**src/rtl/cpu_run_ctrl.sv**
```systemverilog
// cpu_run_ctrl -- run controller for the pipelined cpu core.
//
// Holds the core in reset for RST_CYCLES cycles after a start pulse, then lets
// it run while counting cycles. A run ends on halt (PC unchanged for
// STALL_LIMIT consecutive samples) or on timeout (MAX_CYCLES run cycles).
// When both happen on the same edge, halt is reported.
//
// Optional feature macro: CPU_RUN_PERF_EN -- adds change_count, the number of
// run edges on which the PC advanced. It saturates at all-ones.
//
// Ports:
//   clk          clock, rising edge
//   rst          synchronous active-high reset
//   start        pulse that begins a run from IDLE or DONE
//   pc_in        observed core PC
//   cpu_rst      reset to the core (high in IDLE and RESET)
//   running      high in RUN
//   done         high in DONE
//   halted       run ended by halt detection (valid while done)
//   timeout      run ended by MAX_CYCLES (valid while done)
//   cycle_count  RUN cycles elapsed in the current or last run
//   change_count PC-advance count (CPU_RUN_PERF_EN only)
module cpu_run_ctrl #(
  parameter int PC_WIDTH    = 32,
  parameter int CNT_WIDTH   = 16,
  parameter int RST_CYCLES  = 2,
  parameter int MAX_CYCLES  = 1000,
  parameter int STALL_LIMIT = 8
) (
  input  logic                 clk,
  input  logic                 rst,
  input  logic                 start,
  input  logic [PC_WIDTH-1:0]  pc_in,
  output logic                 cpu_rst,
  output logic                 running,
  output logic                 done,
  output logic                 halted,
  output logic                 timeout,
  output logic [CNT_WIDTH-1:0] cycle_count
`ifdef CPU_RUN_PERF_EN
  ,
  output logic [CNT_WIDTH-1:0] change_count
`endif
);

  // rst_cnt counts 0..RST_CYCLES-1. same_cnt counts 0..STALL_LIMIT-1.
  localparam int RW = (RST_CYCLES > 1) ? $clog2(RST_CYCLES) : 1;
  localparam int SW = $clog2(STALL_LIMIT);

  // Parameter legality. A bad parameter value stops elaboration.
  if (RST_CYCLES < 1) begin : g_bad_rst
    $error("cpu_run_ctrl: RST_CYCLES must be >= 1");
  end
  if (STALL_LIMIT < 2) begin : g_bad_stall
    $error("cpu_run_ctrl: STALL_LIMIT must be >= 2");
  end
  if (MAX_CYCLES < 1 || longint'(MAX_CYCLES) >= (longint'(1) << CNT_WIDTH)) begin : g_bad_max
    $error("cpu_run_ctrl: MAX_CYCLES must be in [1, 2**CNT_WIDTH)");
  end

  typedef enum logic [1:0] {S_IDLE, S_RESET, S_RUN, S_DONE} state_t;

  state_t                state, state_nxt;
  logic [RW-1:0]         rst_cnt;
  logic [PC_WIDTH-1:0]   last_pc;
  logic [SW-1:0]         same_cnt;
  logic                  first_run;  // the next RUN edge only loads last_pc
  logic                  pc_same, halt_hit, tmo_hit;
  logic [CNT_WIDTH-1:0]  cnt_inc;

  always_comb begin
    state_nxt = state;
    pc_same   = (pc_in == last_pc);
    cnt_inc   = cycle_count + CNT_WIDTH'(1);
    halt_hit  = 1'b0;
    tmo_hit   = 1'b0;
    case (state)
      S_IDLE:  if (start) state_nxt = S_RESET;
      S_RESET: if (rst_cnt == RW'(RST_CYCLES - 1)) state_nxt = S_RUN;
      S_RUN: begin
        if (!first_run) begin
          // same_cnt holds the number of earlier equal samples, minus one.
          // This sample is equal too, so STALL_LIMIT equal samples are reached
          // when same_cnt is STALL_LIMIT-2.
          halt_hit = pc_same && (same_cnt == SW'(STALL_LIMIT - 2));
          tmo_hit  = (cnt_inc == CNT_WIDTH'(MAX_CYCLES));
          if (halt_hit || tmo_hit) state_nxt = S_DONE;
        end
      end
      S_DONE:  if (start) state_nxt = S_RESET;
      default: state_nxt = S_IDLE;
    endcase
  end

  always_ff @(posedge clk) begin
    if (rst) state <= S_IDLE;
    else     state <= state_nxt;
  end

  always_ff @(posedge clk) begin
    if (rst) begin
      cpu_rst     <= 1'b1;
      running     <= 1'b0;
      done        <= 1'b0;
      halted      <= 1'b0;
      timeout     <= 1'b0;
      cycle_count <= '0;
      same_cnt    <= '0;
      last_pc     <= '0;
      rst_cnt     <= '0;
      first_run   <= 1'b1;
`ifdef CPU_RUN_PERF_EN
      change_count <= '0;
`endif
    end else begin
      // Status outputs are registered decodes of the next state.
      cpu_rst <= (state_nxt == S_IDLE) || (state_nxt == S_RESET);
      running <= (state_nxt == S_RUN);
      done    <= (state_nxt == S_DONE);

      if (state_nxt == S_RESET && state != S_RESET) begin
        // A new run starts here. Counters are cleared on the start edge.
        rst_cnt     <= '0;
        cycle_count <= '0;
        halted      <= 1'b0;
        timeout     <= 1'b0;
        first_run   <= 1'b1;
`ifdef CPU_RUN_PERF_EN
        change_count <= '0;
`endif
      end else if (state == S_RESET) begin
        rst_cnt <= rst_cnt + 1'b1;
      end

      if (state == S_RUN) begin
        first_run <= 1'b0;
        if (first_run) begin
          last_pc  <= pc_in;
          same_cnt <= '0;
        end else begin
          cycle_count <= cnt_inc;
          if (pc_same) begin
            same_cnt <= same_cnt + 1'b1;
          end else begin
            same_cnt <= '0;
            last_pc  <= pc_in;
`ifdef CPU_RUN_PERF_EN
            if (change_count != '1) change_count <= change_count + 1'b1;
`endif
          end
          halted  <= halt_hit;
          timeout <= tmo_hit && !halt_hit;  // halt has priority over timeout
        end
      end
    end
  end

endmodule

```
**config.mk**
```make
export PLATFORM = ihp-sg13g2
export DESIGN_NAME = cpu_run_ctrl
export DESIGN_NICKNAME = d
export VERILOG_FILES = /design/src/rtl/cpu_run_ctrl.sv
export SDC_FILE = /design/constraint.sdc
export NUM_CORES = 1
export LEC_CHECK = 0
export ABC_AREA = 1
export BUFFER_PORTS_ARGS = -buffer_cell sg13g2_buf_2
export CORE_ASPECT_RATIO = 1.4
export CORE_MARGIN = 20
export CORE_UTILIZATION = 50
export DETAILED_ROUTE_END_ITERATION = 10
export GPL_TIMING_DRIVEN = 0
export PLACE_DENSITY = 0.81
export REMOVE_ABC_BUFFERS = 1
export SLEW_MARGIN = 10
export SYNTH_ARGS = -nofsm -noshare
export SYNTH_HDL_FRONTEND = slang
export SYNTH_SLANG_ARGS = --single-unit
```
**constraint.sdc**
```tcl
create_clock -name clk -period 3.9 [get_ports clk]
set_clock_uncertainty 0.2 [all_clocks]
set_input_delay 0.78 -clock clk [delete_from_list [all_inputs] [get_ports clk]]
set_output_delay 0.78 -clock clk [all_outputs]
set_load 0.02 [all_outputs]
```
### Yosys cells after proc, flatten, opt, wreduce, memory -nomap -nowiden

Index checks and enable logic that the tools add are counted.

* register bits after elaboration: 60
* output and inout port bits: 21

* equal/unequal tests: 11
* reduce and logical (&&, ||, !) cells: 12
* add/sub/neg operators: 3
* muxes and demuxes: 24

Operators by type and width (number)
* 2-to-1 mux 32 bit: 2
* 2-to-1 mux 16 bit: 3
* equality test 32 bit: 1
* adder 16 x 1 -> 16 bit, second input constant: 1
* equality test 16 x 10 -> 1 bit, second input constant: 1
* 2-to-1 mux 1 bit: 12
* equality test 2 bit, second input constant: 4
* 2-to-1 mux 2 bit: 4
* 2-to-1 mux 3 bit: 2
* one-hot mux 2 bit (3 select lines): 1
* equality test 2 x 1 -> 1 bit, second input constant: 2
* logical NOT 2 bit: 2
* OR reduction 2 bit: 2
* adder 3 x 1 -> 3 bit, second input constant: 1
* equality test 3 bit, second input constant: 1
* logical AND 1 bit: 3
* logical OR 1 bit: 2
* inequality test 2 x 1 -> 1 bit, second input constant: 1
* inequality test 2 bit, second input constant: 1
* AND reduction 2 bit: 1
* nonzero test 2 bit: 1
* adder 1 bit, second input constant: 1
* logical NOT 1 bit: 1

### Logic depth before layout (Yosys ltp)

Gate-level depths: netlist of the first run.

* depth in word-level cells: 11
* mapped depth: 16
* depth with buffers taken out: 15

### Worst setup path after synthesis of the first run

Ideal clock, no wire load.

* path kind: input port to flip-flop
* start: input port pc_in[29]
* end: register cycle_count[10]
* path slack: 1.709 ns
* path buffers: 1
* stages: 13
* arrival: 1.865 ns
* cell sequence: inv_1 nor2_1 nor4_1 nand4_1 nor3_1 nand3_1 nor2_1 a21oi_1 nand2_2 nand2_2 buf_4 nand3_1 a21oi_1

* cells in the longest elaborated chain, start to end: 11

RTL lines
* from (decl): line 33 `input logic [PC_WIDTH-1:0] pc_in,`
* equality test 32 bit *: line 73 `pc_same = (pc_in == last_pc);`
* logical AND 1 bit *: line 85 `halt_hit = pc_same && (same_cnt == SW'(STALL_LIMIT - 2));`
* logical OR 1 bit *: line 87 `if (halt_hit || tmo_hit) state_nxt = S_DONE;`
* 2-to-1 mux 2 bit *: line 87
* 2-to-1 mux 2 bit *: line 81 `if (!first_run) begin`
* one-hot mux 2 bit (3 select lines) *: line 77 `case (state)`
* equality test 2 x 1 -> 1 bit *: line 121 `if (state_nxt == S_RESET && state != S_RESET) begin`
* logical AND 1 bit *: line 121
* 2-to-1 mux 16 bit *: line 121
* 2-to-1 mux 16 bit: line 137 `if (first_run) begin`
* 2-to-1 mux 16 bit *: line 135 `if (state == S_RUN) begin`
* to (signal assigned): line 141 `cycle_count <= cnt_inc;`
* to (decl): line 39 `output logic [CNT_WIDTH-1:0] cycle_count`

Mark *: on every way between the ends. The rest lies on a longest branch, timed or not.
A chain may end at the register's enable or synchronous reset.

### Final worst setup path of the first run

* start: register state[1]
* end: register cycle_count[12]

* cells in the longest elaborated chain, start to end: 8
* elaborated cells on any way between the ends: 16
* those cells by class: 5 x eq/ne; 8 x mux; 3 x reduce/logical

RTL lines
* from (decl): line 63 `state_t state, state_nxt;`
* from (signal assigned): line 97 `else state <= state_nxt;`
* equality test 2 bit (tied with other cells): line 77
* OR reduction 2 bit (no line) or 2-to-1 mux 2 bit (tied branches)
* one-hot mux 2 bit (3 select lines): line 77
* equality test 2 x 1 -> 1 bit: line 121
* logical AND 1 bit: line 121
* 2-to-1 mux 16 bit: line 121
* 2-to-1 mux 16 bit: line 137
* 2-to-1 mux 16 bit *: line 135

Marks and branches as above.

==> results by group, run 1 <==
Clock network
  – Clock Latency Late Sink: roughly 0.33 ns
  – Num CTS Buffers: 17
  – Root Buffer: buf_4
  – CTS tree: built
  – Setup bufs post-CTS: 0
  – CTS resizes: 0
  – H-tree levels: 4
  – CTS Sinks: 60
  – Worst-path clk slew: around 0.03 ns
  – Clk buf depth: 2
  – Hold_buf cts: 0

Placed design
  – Final HPWL DP: between 9000 and 10000 um
  – Number of I/O port buffers: 55
  – Inst Count DP: ~530
  – RD Place Congestion: between 0.4 and 0.5

Outcome
  – Failing checks: max-fanout violations
  – Status: finished, violations left

Timing
  – Max Freq: roughly 380 MHz
  – Hold Worst Slack: around 0.098 ns
  – Final period util: between 60% and 70%
  – Post-route setup TNS: 0 ns
  – Clock period minus worst slack: ~2.7 ns
  – Slew Viols, Final: 0
  – Worst slew margin: approximately 88%
  – Final setup fails: 0
  – Unrepaired setup endpoints after global routing: false
  – Pins over their fanout limit: 1
  – Worst Tran Pin Value: between 0.3 and 0.4 ns
  – Final hold viol count: 0

Yosys
  – Post-synthesis cell type count: 27
  – Yosys warning count: 1
  – Sequential fraction of the synthesis area: slightly above 50%
  – Post-Syn Area: between 5000 and 6000 um^2
  – Post-Syn Instances: approximately 400
  – Synth Area per Inst: around 15 um^2
  – Yosys reg bits: 60
  – Yosys top cell area share: about half
  – Most area-hungry cell type in the Yosys netlist: dfrbpq_1
  – Synth top area cells: dfrbpq_1, a21oi_1, o21ai_1

Drt
  – Metal3 WL: 4290 um
  – Vias: 2986
  – Metal2 wire length: between 6000 and 7000 um
  – Post-route ant nets: 0
  – Pre-antenna DRT Iters: 4
  – Post-DR wirelength/cell: about 21 um
  – Final wirelength: about 11000 um
  – Via density: 5.47
  – WL Metal4: about 360 um
  – DR top layer: Metal5
  – DRT iter0 DRCs: 119
  – Residual DRC: 0

Job
  – Max_cap viols: 0

Critical path
  – Crit end category: flip-flop
  – Setup slack, reg-to-reg: between 1 and 1.5 ns
  – Reg2Reg Depth: 20
  – RR Startpoint: state[1]
  – FF-to-FF End: cycle_count[12]
  – Kind of critical path: flip-flop to flip-flop
  – CP Launch Point: state[1]
  – CP Max Fanout: 8
  – Critical path endpoint: cycle_count[12]
  – CP Launch Type: flip-flop
  – Required @ worst endpoint: 3.90 ns
  – Worst Path Arrival: 2.65 ns

Floorplan
  – Core area: ~11000 um^2
  – Die area: 22100 um^2
  – Die Y: between 150 and 200 um
  – Initial Util: ~52%
  – Top Ports: 56
  – Num rows: 33
  – Die X: between 100 and 150 um
  – # Taps: 0

Cells and area
  – Share of cells above drive strength 1: between 10% and 20%
  – Fin cells: between 500 and 600
  – Area Overhead vs Synth: 23.9%
  – Diodes inserted: 0
  – Total Nets Final: 579

GRT
  – GR Overflow Total: 0
  – Vias in the first global route: 2874
  – Initial antenna violation count: 0
  – First-pass GRT wire length: around 18000 um
  – Largest net degree at the start of global routing: 17
  – All-Layer GR Usage: 7.53%

Power
  – Total power: 0.00141 W
  – Maximum VDD drop: 0.00614 V
  – Power Density: ~200 nW/um^2
  – Static leakage: ~290 nW

Min path
  – HP Class: flip-flop to flip-flop
-- area by class of cell --
| type | count | area (um^2) |
|---|---|---|
| inverters | 62 | 337 |
| clock inverters | 4 | 21.8 |
| flip-flops and latches | 60 | 2940 |
| fillers | 606 | 4080 |
| tie cells | 60 | 435 |
| clock buffers | 17 | 392 |
| repair buffers | 84 | 709 |
| multi-input cells | 259 | 2400 |
-- registers in the layout, summed over array words and instances, names as in the netlist --
signal,flops
timeout,1
cpu_rst,1
last_pc,32
cycle_count,16
running,1
halted,1
state,2
same_cnt,3
done,1
rst_cnt,1
first_run,1
-- synthesized netlist by cell type --
library cell and n:
or2_2 1, nor3_1 6, nand2_1 21, nand4_1 10
nand2b_1 6, dfrbpq_1 60, a21oi_1 56, and3_1 1
nand2_2 4, buf_8 1, a22oi_1 7, dlygate4sd2_1 1
inv_1 62, nor2_1 33, xor2_1 3, nor2b_1 17
buf_2 1, o21ai_1 39, nor4_1 11, buf_4 2
nand3_1 31, buf_1 11, tiehi 1, nor3_2 3
xnor2_1 8, and2_1 1, a221oi_1 1
-- cell families (layout without fill, tap and decap cells) --
family	count (synthesis)	after routing	share of synthesized area [%]
XOR/XNOR	11	11	2.73
flip-flops	60	60	50.3
AND/OR/NAND/NOR	145	145	22.1
buffers and inverters	78	167	8.45
AO/OA/AOI/OAI	103	103	16.3
other	1	60	0.124
-- per-layer routing --
layer | track usage, % | up-vias
Metal1 | - | 1622
Metal2 | 21.6 | 1292
Metal3 | 9.95 | 70
Metal4 | 0.0853 | 2
Metal5 | 0 | -
-- how the worst min path moves through the flow --
stage | end | slack (ns) | startpoint | cells after the start
3_3_place_gp | last_pc[16] | 0.09 | last_pc[16] | 2
5_1_grt | last_pc[17] | 0.12 | last_pc[17] | 2
4_1_cts | last_pc[12] | 0.10 | last_pc[12] | 2
3_5_place_dp | last_pc[12] | 0.09 | last_pc[12] | 2
6_report | last_pc[17] | 0.1 | last_pc[17] | 2
2_1_floorplan | last_pc[12] | 0.08 | last_pc[12] | 2
-- report_power, final --
| group | internal [W] | switching, W | total, W |
|---|---|---|---|
| clock network | 0.000311 | 0.000173 | 0.000485 |
| registers | 0.000846 | 0.00000418 | 0.000850 |
| logic | 0.0000279 | 0.0000481 | 0.0000760 |
-- cells in the final DEF, fill, tap and decap left out --
master    instances
nor3_2            3
xnor2_1           8
or2_2             1
nand4_1          10
buf_8            16
a22oi_1           7
nand2_1          21
a21oi_1          56
nor2b_1          17
o21ai_1          39
a221oi_1          1
dfrbpq_1         60
tiehi            60
buf_4             1
nor3_1            6
xor2_1            3
and2_1            1
and3_1            1
buf_1            29
nand3_1          31
inv_1            66
nand2b_1          6
buf_2            55
nand2_2           4
nor2_1           33
nor4_1           11
-- critical path: stages, from the launching register on --
cell      delay, ns
dfrbpq_1       0.20
inv_1          0.05
nor2_1         0.17
inv_1          0.08
nor2_1         0.11
buf_1          0.19
inv_1          0.06
buf_1          0.14
buf_1          0.18
nor3_1         0.18
nand3_1        0.11
a21oi_1        0.09
nand2_1        0.07
nor2_1         0.08
nand2_2        0.07
nand2_2        0.08
nand2_2        0.05
buf_1          0.11
buf_1          0.17
nand3_1        0.07
a21oi_1        0.08
-- stage by stage --
stage | util (%) | instance area [um^2] | worst slack, ns
4_1_cts | 64.0 | 7240 | 1.26
6_report | 64.0 | 7240 | 1.25
5_1_grt | 64.0 | 7240 | 1.01
3_5_place_dp | 60.3 | 6820 | 1.08
2_1_floorplan | - | 6110 | 1.17
3_3_place_gp | 58.4 | 6610 | 0.584
No activity file was read; power rests on OpenSTA's default activity.
==> run 2: changes to the inputs <==
==> constraint.sdc (replaced) <==
create_clock -name clk -period 2.6 [get_ports clk]
set_clock_uncertainty 0.2 [all_clocks]
set_input_delay 0.52 -clock clk [delete_from_list [all_inputs] [get_ports clk]]
set_output_delay 0.52 -clock clk [all_outputs]
set_load 0.02 [all_outputs]
==> results by group, run 2 (same netlist as run 1, synthesis figures left out) <==
Clock network
  – H-tree levels: 4 (unchanged)
  – CTS tree: built (unchanged)
  – Worst-path clk slew: 0.03 ns (about the same)
  – Root Buffer: buf_4 (unchanged)
  – Num CTS Buffers: 17 (unchanged)
  – Hold_buf cts: 0 (unchanged)
  – Clk buf depth: 2 (unchanged)
  – CTS Sinks: 60 (unchanged)
  – Clock Latency Late Sink: 0.33 ns (about the same)

Timing
  – Post-route setup slack: 0.221 ns (was 1.25 ns)
  – Max Freq: 420 MHz (was 377 MHz)
  – Pins over their fanout limit: 1 (unchanged)
  – Final period util: 91.5% (was 68.0%)
  – Final setup fails: 0 (unchanged)
  – Slew Viols, Final: 0 (unchanged)
  – Clock period minus worst slack: 2.38 ns (was 2.65 ns)
  – Final hold viol count: 0 (unchanged)
  – Post-route setup TNS: 0 ns (unchanged)
  – Worst Tran Pin Value: 0.262 ns (was 0.307 ns)
  – Worst slew margin: 89.6% (was 87.7%)
  – Unrepaired setup endpoints after global routing: false (unchanged)

Floorplan
  – Die X: 131 um (unchanged)
  – Die Y: 168 um (unchanged)
  – # Taps: 0 (unchanged)
  – Num rows: 33 (unchanged)
  – Initial Util: 51.6% (unchanged)
  – Core area: 11300 um^2 (unchanged)
  – Die area: 22100 um^2 (unchanged)
  – Top Ports: 56 (unchanged)

Critical path
  – Crit end category: flip-flop (unchanged)
  – CP Max Fanout: 8 (unchanged)
  – Worst Path Arrival: 2.38 ns (was 2.65 ns)
  – Required @ worst endpoint: 2.61 ns (was 3.90 ns)
  – Kind of critical path: flip-flop to flip-flop (unchanged)
  – CP Launch Type: flip-flop (unchanged)

Outcome
  – Status: finished, violations left (unchanged)
  – Failing checks: max-fanout violations (unchanged)

Power
  – Static leakage: 285 nW (was 287 nW)
  – Combinational power share: 5.4% (about the same)
  – Sw Pwr: 0.000342 W (was 0.000226 W)
  – Sequential fraction of design power: 60.1% (was 60.2%)
  – Internal power: 0.00178 W (was 0.00118 W)
  – Power Density: 291 nW/um^2 (was 195 nW/um^2)
  – Switch share: 16.1% (was 16.0%)
  – Clock Power Share: 34.5% (was 34.4%)
  – Maximum VDD drop: 0.00932 V (was 0.00614 V)

Cells and area
  – Share of cells above drive strength 1: 15.9% (was 14.7%)
  – Area Overhead vs Synth: 24.6% (was 23.9%)
  – Fin cells: 548 (was 546)
  – Commonest non-fill, non-tap cell in the layout: inv_1 (unchanged)
  – Largest regs: last_pc (32), cycle_count (16), same_cnt (3) (unchanged)
  – Total Nets Final: 581 (was 579)
  – Post-layout util: 64.3% (was 64.0%)
  – Diodes inserted: 0 (unchanged)
  – Largest register FFs: 32 (unchanged)
  – Most frequent cells in the layout: inv_1, dfrbpq_1, tiehi, buf_2, a21oi_1 (was inv_1, dfrbpq_1, tiehi, a21oi_1, buf_2)
  – Largest register by flop count: last_pc (unchanged)

Drt
  – Residual DRC: 0 (unchanged)
  – DRT iter0 DRCs: 130 (was 119)
  – Post-route ant nets: 0 (unchanged)
  – Metal2 wire length: 6880 um (was 6770 um)
  – WL Metal4: 343 um (was 364 um)
  – Via density: 5.46 (was 5.47)
  – Metal3 WL: 4280 um (was 4290 um)
  – Final wirelength: 11500 um (was 11400 um)
  – Pre-antenna DRT Iters: 4 (unchanged)
  – Post-DR wirelength/cell: 21.0 um (was 20.9 um)
  – Vias: 2992 (was 2986)

GRT
  – First-pass GRT wire length: 18400 um (unchanged)
  – GR Overflow Total: 0 (unchanged)
  – Largest net degree at the start of global routing: 17 (unchanged)
  – Initial antenna violation count: 0 (unchanged)
  – All-Layer GR Usage: 7.53% (unchanged)
  – Vias in the first global route: 2874 (unchanged)

Placed design
  – Worst slack, placed: -0.0158 ns (was 1.08 ns)
  – Number of I/O port buffers: 55 (unchanged)
  – RD Place Congestion: 0.494 (unchanged)
  – Final HPWL DP: 9110 um (unchanged)
  – Inst Count DP: 525 (unchanged)

Job
  – Max_cap viols: 0 (unchanged)

Min path
  – HP Class: flip-flop to flip-flop (unchanged)
-- run 2: area by class of cell --
class                      instances  area [um^2]
clock buffer                      17          392
clock inverter                     4         21.8
tie                               60          435
fill                             604         4040
timing repair buffer              86          738
multi-input combinational        259         2410
sequential                        60         2940
inverter                          62          337
-- run 2: critical path: stages (launching register included) --
cell and delay (ns):
dfrbpq_1 0.20, inv_1 0.06, nor2_2 0.11, inv_1 0.07, nor2_1 0.10, buf_2 0.16, inv_1 0.04, buf_1 0.13
buf_2 0.15, nor3_2 0.13, nand3_1 0.10, a21oi_1 0.09, nand2_1 0.08, nor2_1 0.08, nand2_2 0.08, nand2_2 0.08
nand2_2 0.05, buf_1 0.11, buf_2 0.14, nand3_1 0.05, a21oi_1 0.07
-- run 2: path summary, 6_finish.rpt --
check	from	to	slack (ns)	cells after the start
worst max-delay path	state[1]	cycle_count[12]	0.22	20
worst min-delay path	last_pc[16]	last_pc[16]	0.1	2
worst max register to register	state[1]	cycle_count[12]	0.22	20
worst min register to register	last_pc[16]	last_pc[16]	0.1	2
-- run 2: timing repair --
item,4_1_cts,5_1_grt
cloned,0,0
resized for setup,1,5
setup buffers,0,2
endpoints found under the setup margin,16,18
-- run 2: stage by stage --
step | cell area [um^2] | hold slack [ns] | power, W
3_5_place_dp | 6820 | 0.0918 | 0.00140
6_report | 7280 | 0.0987 | 0.00212
4_1_cts | 7240 | 0.101 | 0.00213
2_1_floorplan | 6110 | 0.0768 | 0.00135
3_3_place_gp | 6610 | 0.0861 | 0.00139
5_1_grt | 7280 | 0.117 | 0.00219
-- run 2: per-layer routing --
layer	vias up	global-route usage, %	share of wire [%]
Metal5	-	0	0.026
Metal4	2	0.0853	3.0
Metal3	69	9.95	37
Metal2	1299	21.6	60
Metal1	1622	-	-
-- run 2: power groups by stage --
| stage | Clock, W | Sequential, W | Combinational (W) |
|---|---|---|---|
| global route | 0.000786 | 0.00127 | 0.000130 |
| detailed placement | 0 | 0.00129 | 0.000111 |
| floorplan | 0 | 0.00129 | 0.0000613 |
| CTS | 0.000744 | 0.00127 | 0.000112 |
| finish | 0.000731 | 0.00127 | 0.000115 |
| global placement | 0 | 0.00129 | 0.000102 |
==> run 3: changes to the inputs <==
==> constraint.sdc (replaced) <==
create_clock -name clk -period 2.6 [get_ports clk]
set_clock_uncertainty 0.2 [all_clocks]
set_input_delay 0.26 -clock clk [delete_from_list [all_inputs] [get_ports clk]]
set_output_delay 0.26 -clock clk [all_outputs]
set_load 0.02 [all_outputs]
==> results by group, run 3 (same netlist as run 1, synthesis figures left out) <==
Drt
  – DRT iter0 DRCs: 165 (was 130)
  – Pre-antenna DRT Iters: 4 (unchanged)
  – Metal2 wire length: 7450 um (was 6880 um)
  – Post-DR wirelength/cell: 21.2 um (was 21.0 um)
  – WL Metal4: 458 um (was 343 um)
  – Metal3 WL: 4350 um (was 4280 um)
  – Residual DRC: 0 (unchanged)
  – Via density: 5.44 (was 5.46)
  – Final wirelength: 12300 um (was 11500 um)
  – Post-route ant nets: 0 (unchanged)
  – Vias: 3163 (was 2992)

Critical path
  – Required @ worst endpoint: 2.60 ns (was 2.61 ns)
  – Setup slack, reg-to-reg: 0.21 ns (was 0.22 ns)
  – Worst Path Arrival: 2.39 ns (was 2.38 ns)
  – CP Max Fanout: 8 (unchanged)
  – Reg2Reg Depth: 20 (unchanged)
  – CP Launch Type: flip-flop (unchanged)
  – Crit end category: flip-flop (unchanged)
  – Kind of critical path: flip-flop to flip-flop (unchanged)

Job
  – Max_cap viols: 0 (unchanged)

Timing
  – Final hold viol count: 0 (unchanged)
  – Worst slew margin: 89.6% (about the same)
  – Pins over their fanout limit: 1 (unchanged)
  – Clock period minus worst slack: 2.39 ns (was 2.38 ns)
  – Final period util: 92.0% (was 91.5%)
  – Slew Viols, Final: 0 (unchanged)
  – Post-route setup TNS: 0 ns (unchanged)
  – Unrepaired setup endpoints after global routing: false (unchanged)
  – Max Freq: 418 MHz (was 420 MHz)
  – Final setup fails: 0 (unchanged)
  – Worst Tran Pin Value: 0.261 ns (was 0.262 ns)

GRT
  – Largest net degree at the start of global routing: 17 (unchanged)
  – First-pass GRT wire length: 19700 um (was 18400 um)
  – Vias in the first global route: 3074 (was 2874)
  – GR Overflow Total: 0 (unchanged)
  – Initial antenna violation count: 0 (unchanged)
  – All-Layer GR Usage: 8.04% (was 7.53%)

Floorplan
  – Initial Util: 51.6% (unchanged)
  – Num rows: 33 (unchanged)
  – Die area: 22100 um^2 (unchanged)
  – # Taps: 0 (unchanged)
  – Core area: 11300 um^2 (unchanged)
  – Top Ports: 56 (unchanged)
  – Die Y: 168 um (unchanged)
  – Die X: 131 um (unchanged)

Cells and area
  – # fillers: 554 (was 604)
  – Largest register by flop count: last_pc (unchanged)
  – Largest regs: last_pc (32), cycle_count (16), same_cnt (3) (unchanged)
  – Commonest non-fill, non-tap cell in the layout: inv_1 (unchanged)
  – Largest register FFs: 32 (unchanged)
  – Diodes inserted: 0 (unchanged)
  – Total Nets Final: 614 (was 581)
  – Final instance area: 7820 um^2 (was 7280 um^2)
  – Share of cells above drive strength 1: 15.0% (was 15.9%)
  – Area Overhead vs Synth: 33.8% (was 24.6%)
  – Fin cells: 581 (was 548)
  – Most frequent cells in the layout: inv_1, dfrbpq_1, tiehi, buf_2, a21oi_1 (unchanged)

Clock network
  – CTS tree: built (unchanged)
  – Worst-path clk slew: 0.03 ns (about the same)
  – CTS Sinks: 60 (unchanged)
  – Clock Latency Late Sink: 0.33 ns (about the same)
  – Num CTS Buffers: 17 (unchanged)
  – Clk buf depth: 2 (unchanged)
  – H-tree levels: 4 (unchanged)
  – Root Buffer: buf_4 (unchanged)

Placed design
  – Inst Count DP: 525 (unchanged)
  – RD Place Congestion: 0.494 (unchanged)
  – Number of I/O port buffers: 55 (unchanged)
  – Final HPWL DP: 9110 um (unchanged)
  – Placement Cell Area: 6820 um^2 (unchanged)

Power
  – Static leakage: 265 nW (was 285 nW)
  – Combinational power share: 6.9% (was 5.4%)
  – Sequential fraction of design power: 59.3% (was 60.1%)
  – Maximum VDD drop: 0.00923 V (was 0.00932 V)
  – Power Density: 275 nW/um^2 (was 291 nW/um^2)
  – Switch share: 16.1% (about the same)
  – Internal power: 0.00180 W (was 0.00178 W)
  – Sw Pwr: 0.000347 W (was 0.000342 W)
  – Clock Power Share: 33.9% (was 34.5%)

Outcome
  – Status: finished, violations left (unchanged)
  – Failing checks: max-fanout violations (unchanged)

Min path
  – Hold Crit Depth: 2 (unchanged)
  – HP Class: flip-flop to flip-flop (unchanged)
==> run 3: changes by cell type in the layout (fill, tap and decap cells not counted), sizes merged <==
cell         delta
dlygate4sd3    +33
==> run 3: metal layers <==
layer	share of wire, %	vias to the layer above	track usage (%)
Metal5	0.24	-	0
Metal2	61	1390	23.7
Metal3	35	82	10.1
Metal1	-	1686	-
Metal4	3.7	5	0.256
==> run 3: final timing paths <==
kind | from | end
setup / recovery | state[1] | cycle_count[12]
hold / removal | last_pc[16] | last_pc[16]
setup reg to reg | state[1] | cycle_count[12]
hold reg to reg | last_pc[16] | last_pc[16]
==> run 3: area by class of cell <==
cell class	count	area (um^2)	share of cell area (%)
inverters	62	337	4.32
multi-input cells	259	2410	30.9
clock buffers	17	392	5.01
tie cells	60	435	5.57
repair buffers	119	1280	16.3
flip-flops and latches	60	2940	37.6
clock inverters	4	21.8	0.279
==> run 3: what timing repair did <==
item	CTS	global route
hold buffers	33	0
pin swaps	0	0
setup buffers	0	2
resized for setup	1	5
endpoints found under the hold margin	34	0
setup endpoints to repair	16	18
==> run 3: metrics by stage <==
stage / utilization (%) / setup WS (ns) / power (W) / hold WS [ns]
floorplan: - / 0.347 / 0.00135 / 0.0768
global placement: 58.4 / -0.310 / 0.00139 / 0.0861
detailed placement: 60.3 / -0.0158 / 0.00140 / 0.0918
CTS: 68.7 / 0.0154 / 0.00216 / 0.101
global route: 69.1 / 0.00963 / 0.00222 / 0.117
finish: 69.1 / 0.208 / 0.00215 / 0.0981
==> run 3: critical path: stages (launching register included) <==
cell,delay (ns)
dfrbpq_1,0.20
inv_1,0.06
nor2_2,0.11
inv_1,0.07
nor2_1,0.10
buf_2,0.16
inv_1,0.04
buf_1,0.13
buf_2,0.15
nor3_2,0.12
nand3_1,0.10
a21oi_1,0.08
nand2_1,0.08
nor2_1,0.08
nand2_2,0.08
nand2_2,0.07
nand2_2,0.05
buf_1,0.11
buf_2,0.14
nand3_1,0.05
a21oi_1,0.07
==> run 3: power by group through the flow <==
stage | Sequential [W] | Clock [W] | Combinational, W
final | 0.00127 | 0.000729 | 0.000148
after CTS | 0.00127 | 0.000744 | 0.000142
after detailed placement | 0.00129 | 0 | 0.000111
after global placement | 0.00129 | 0 | 0.000102
after floorplan | 0.00129 | 0 | 0.0000613
after global routing | 0.00127 | 0.000786 | 0.000164
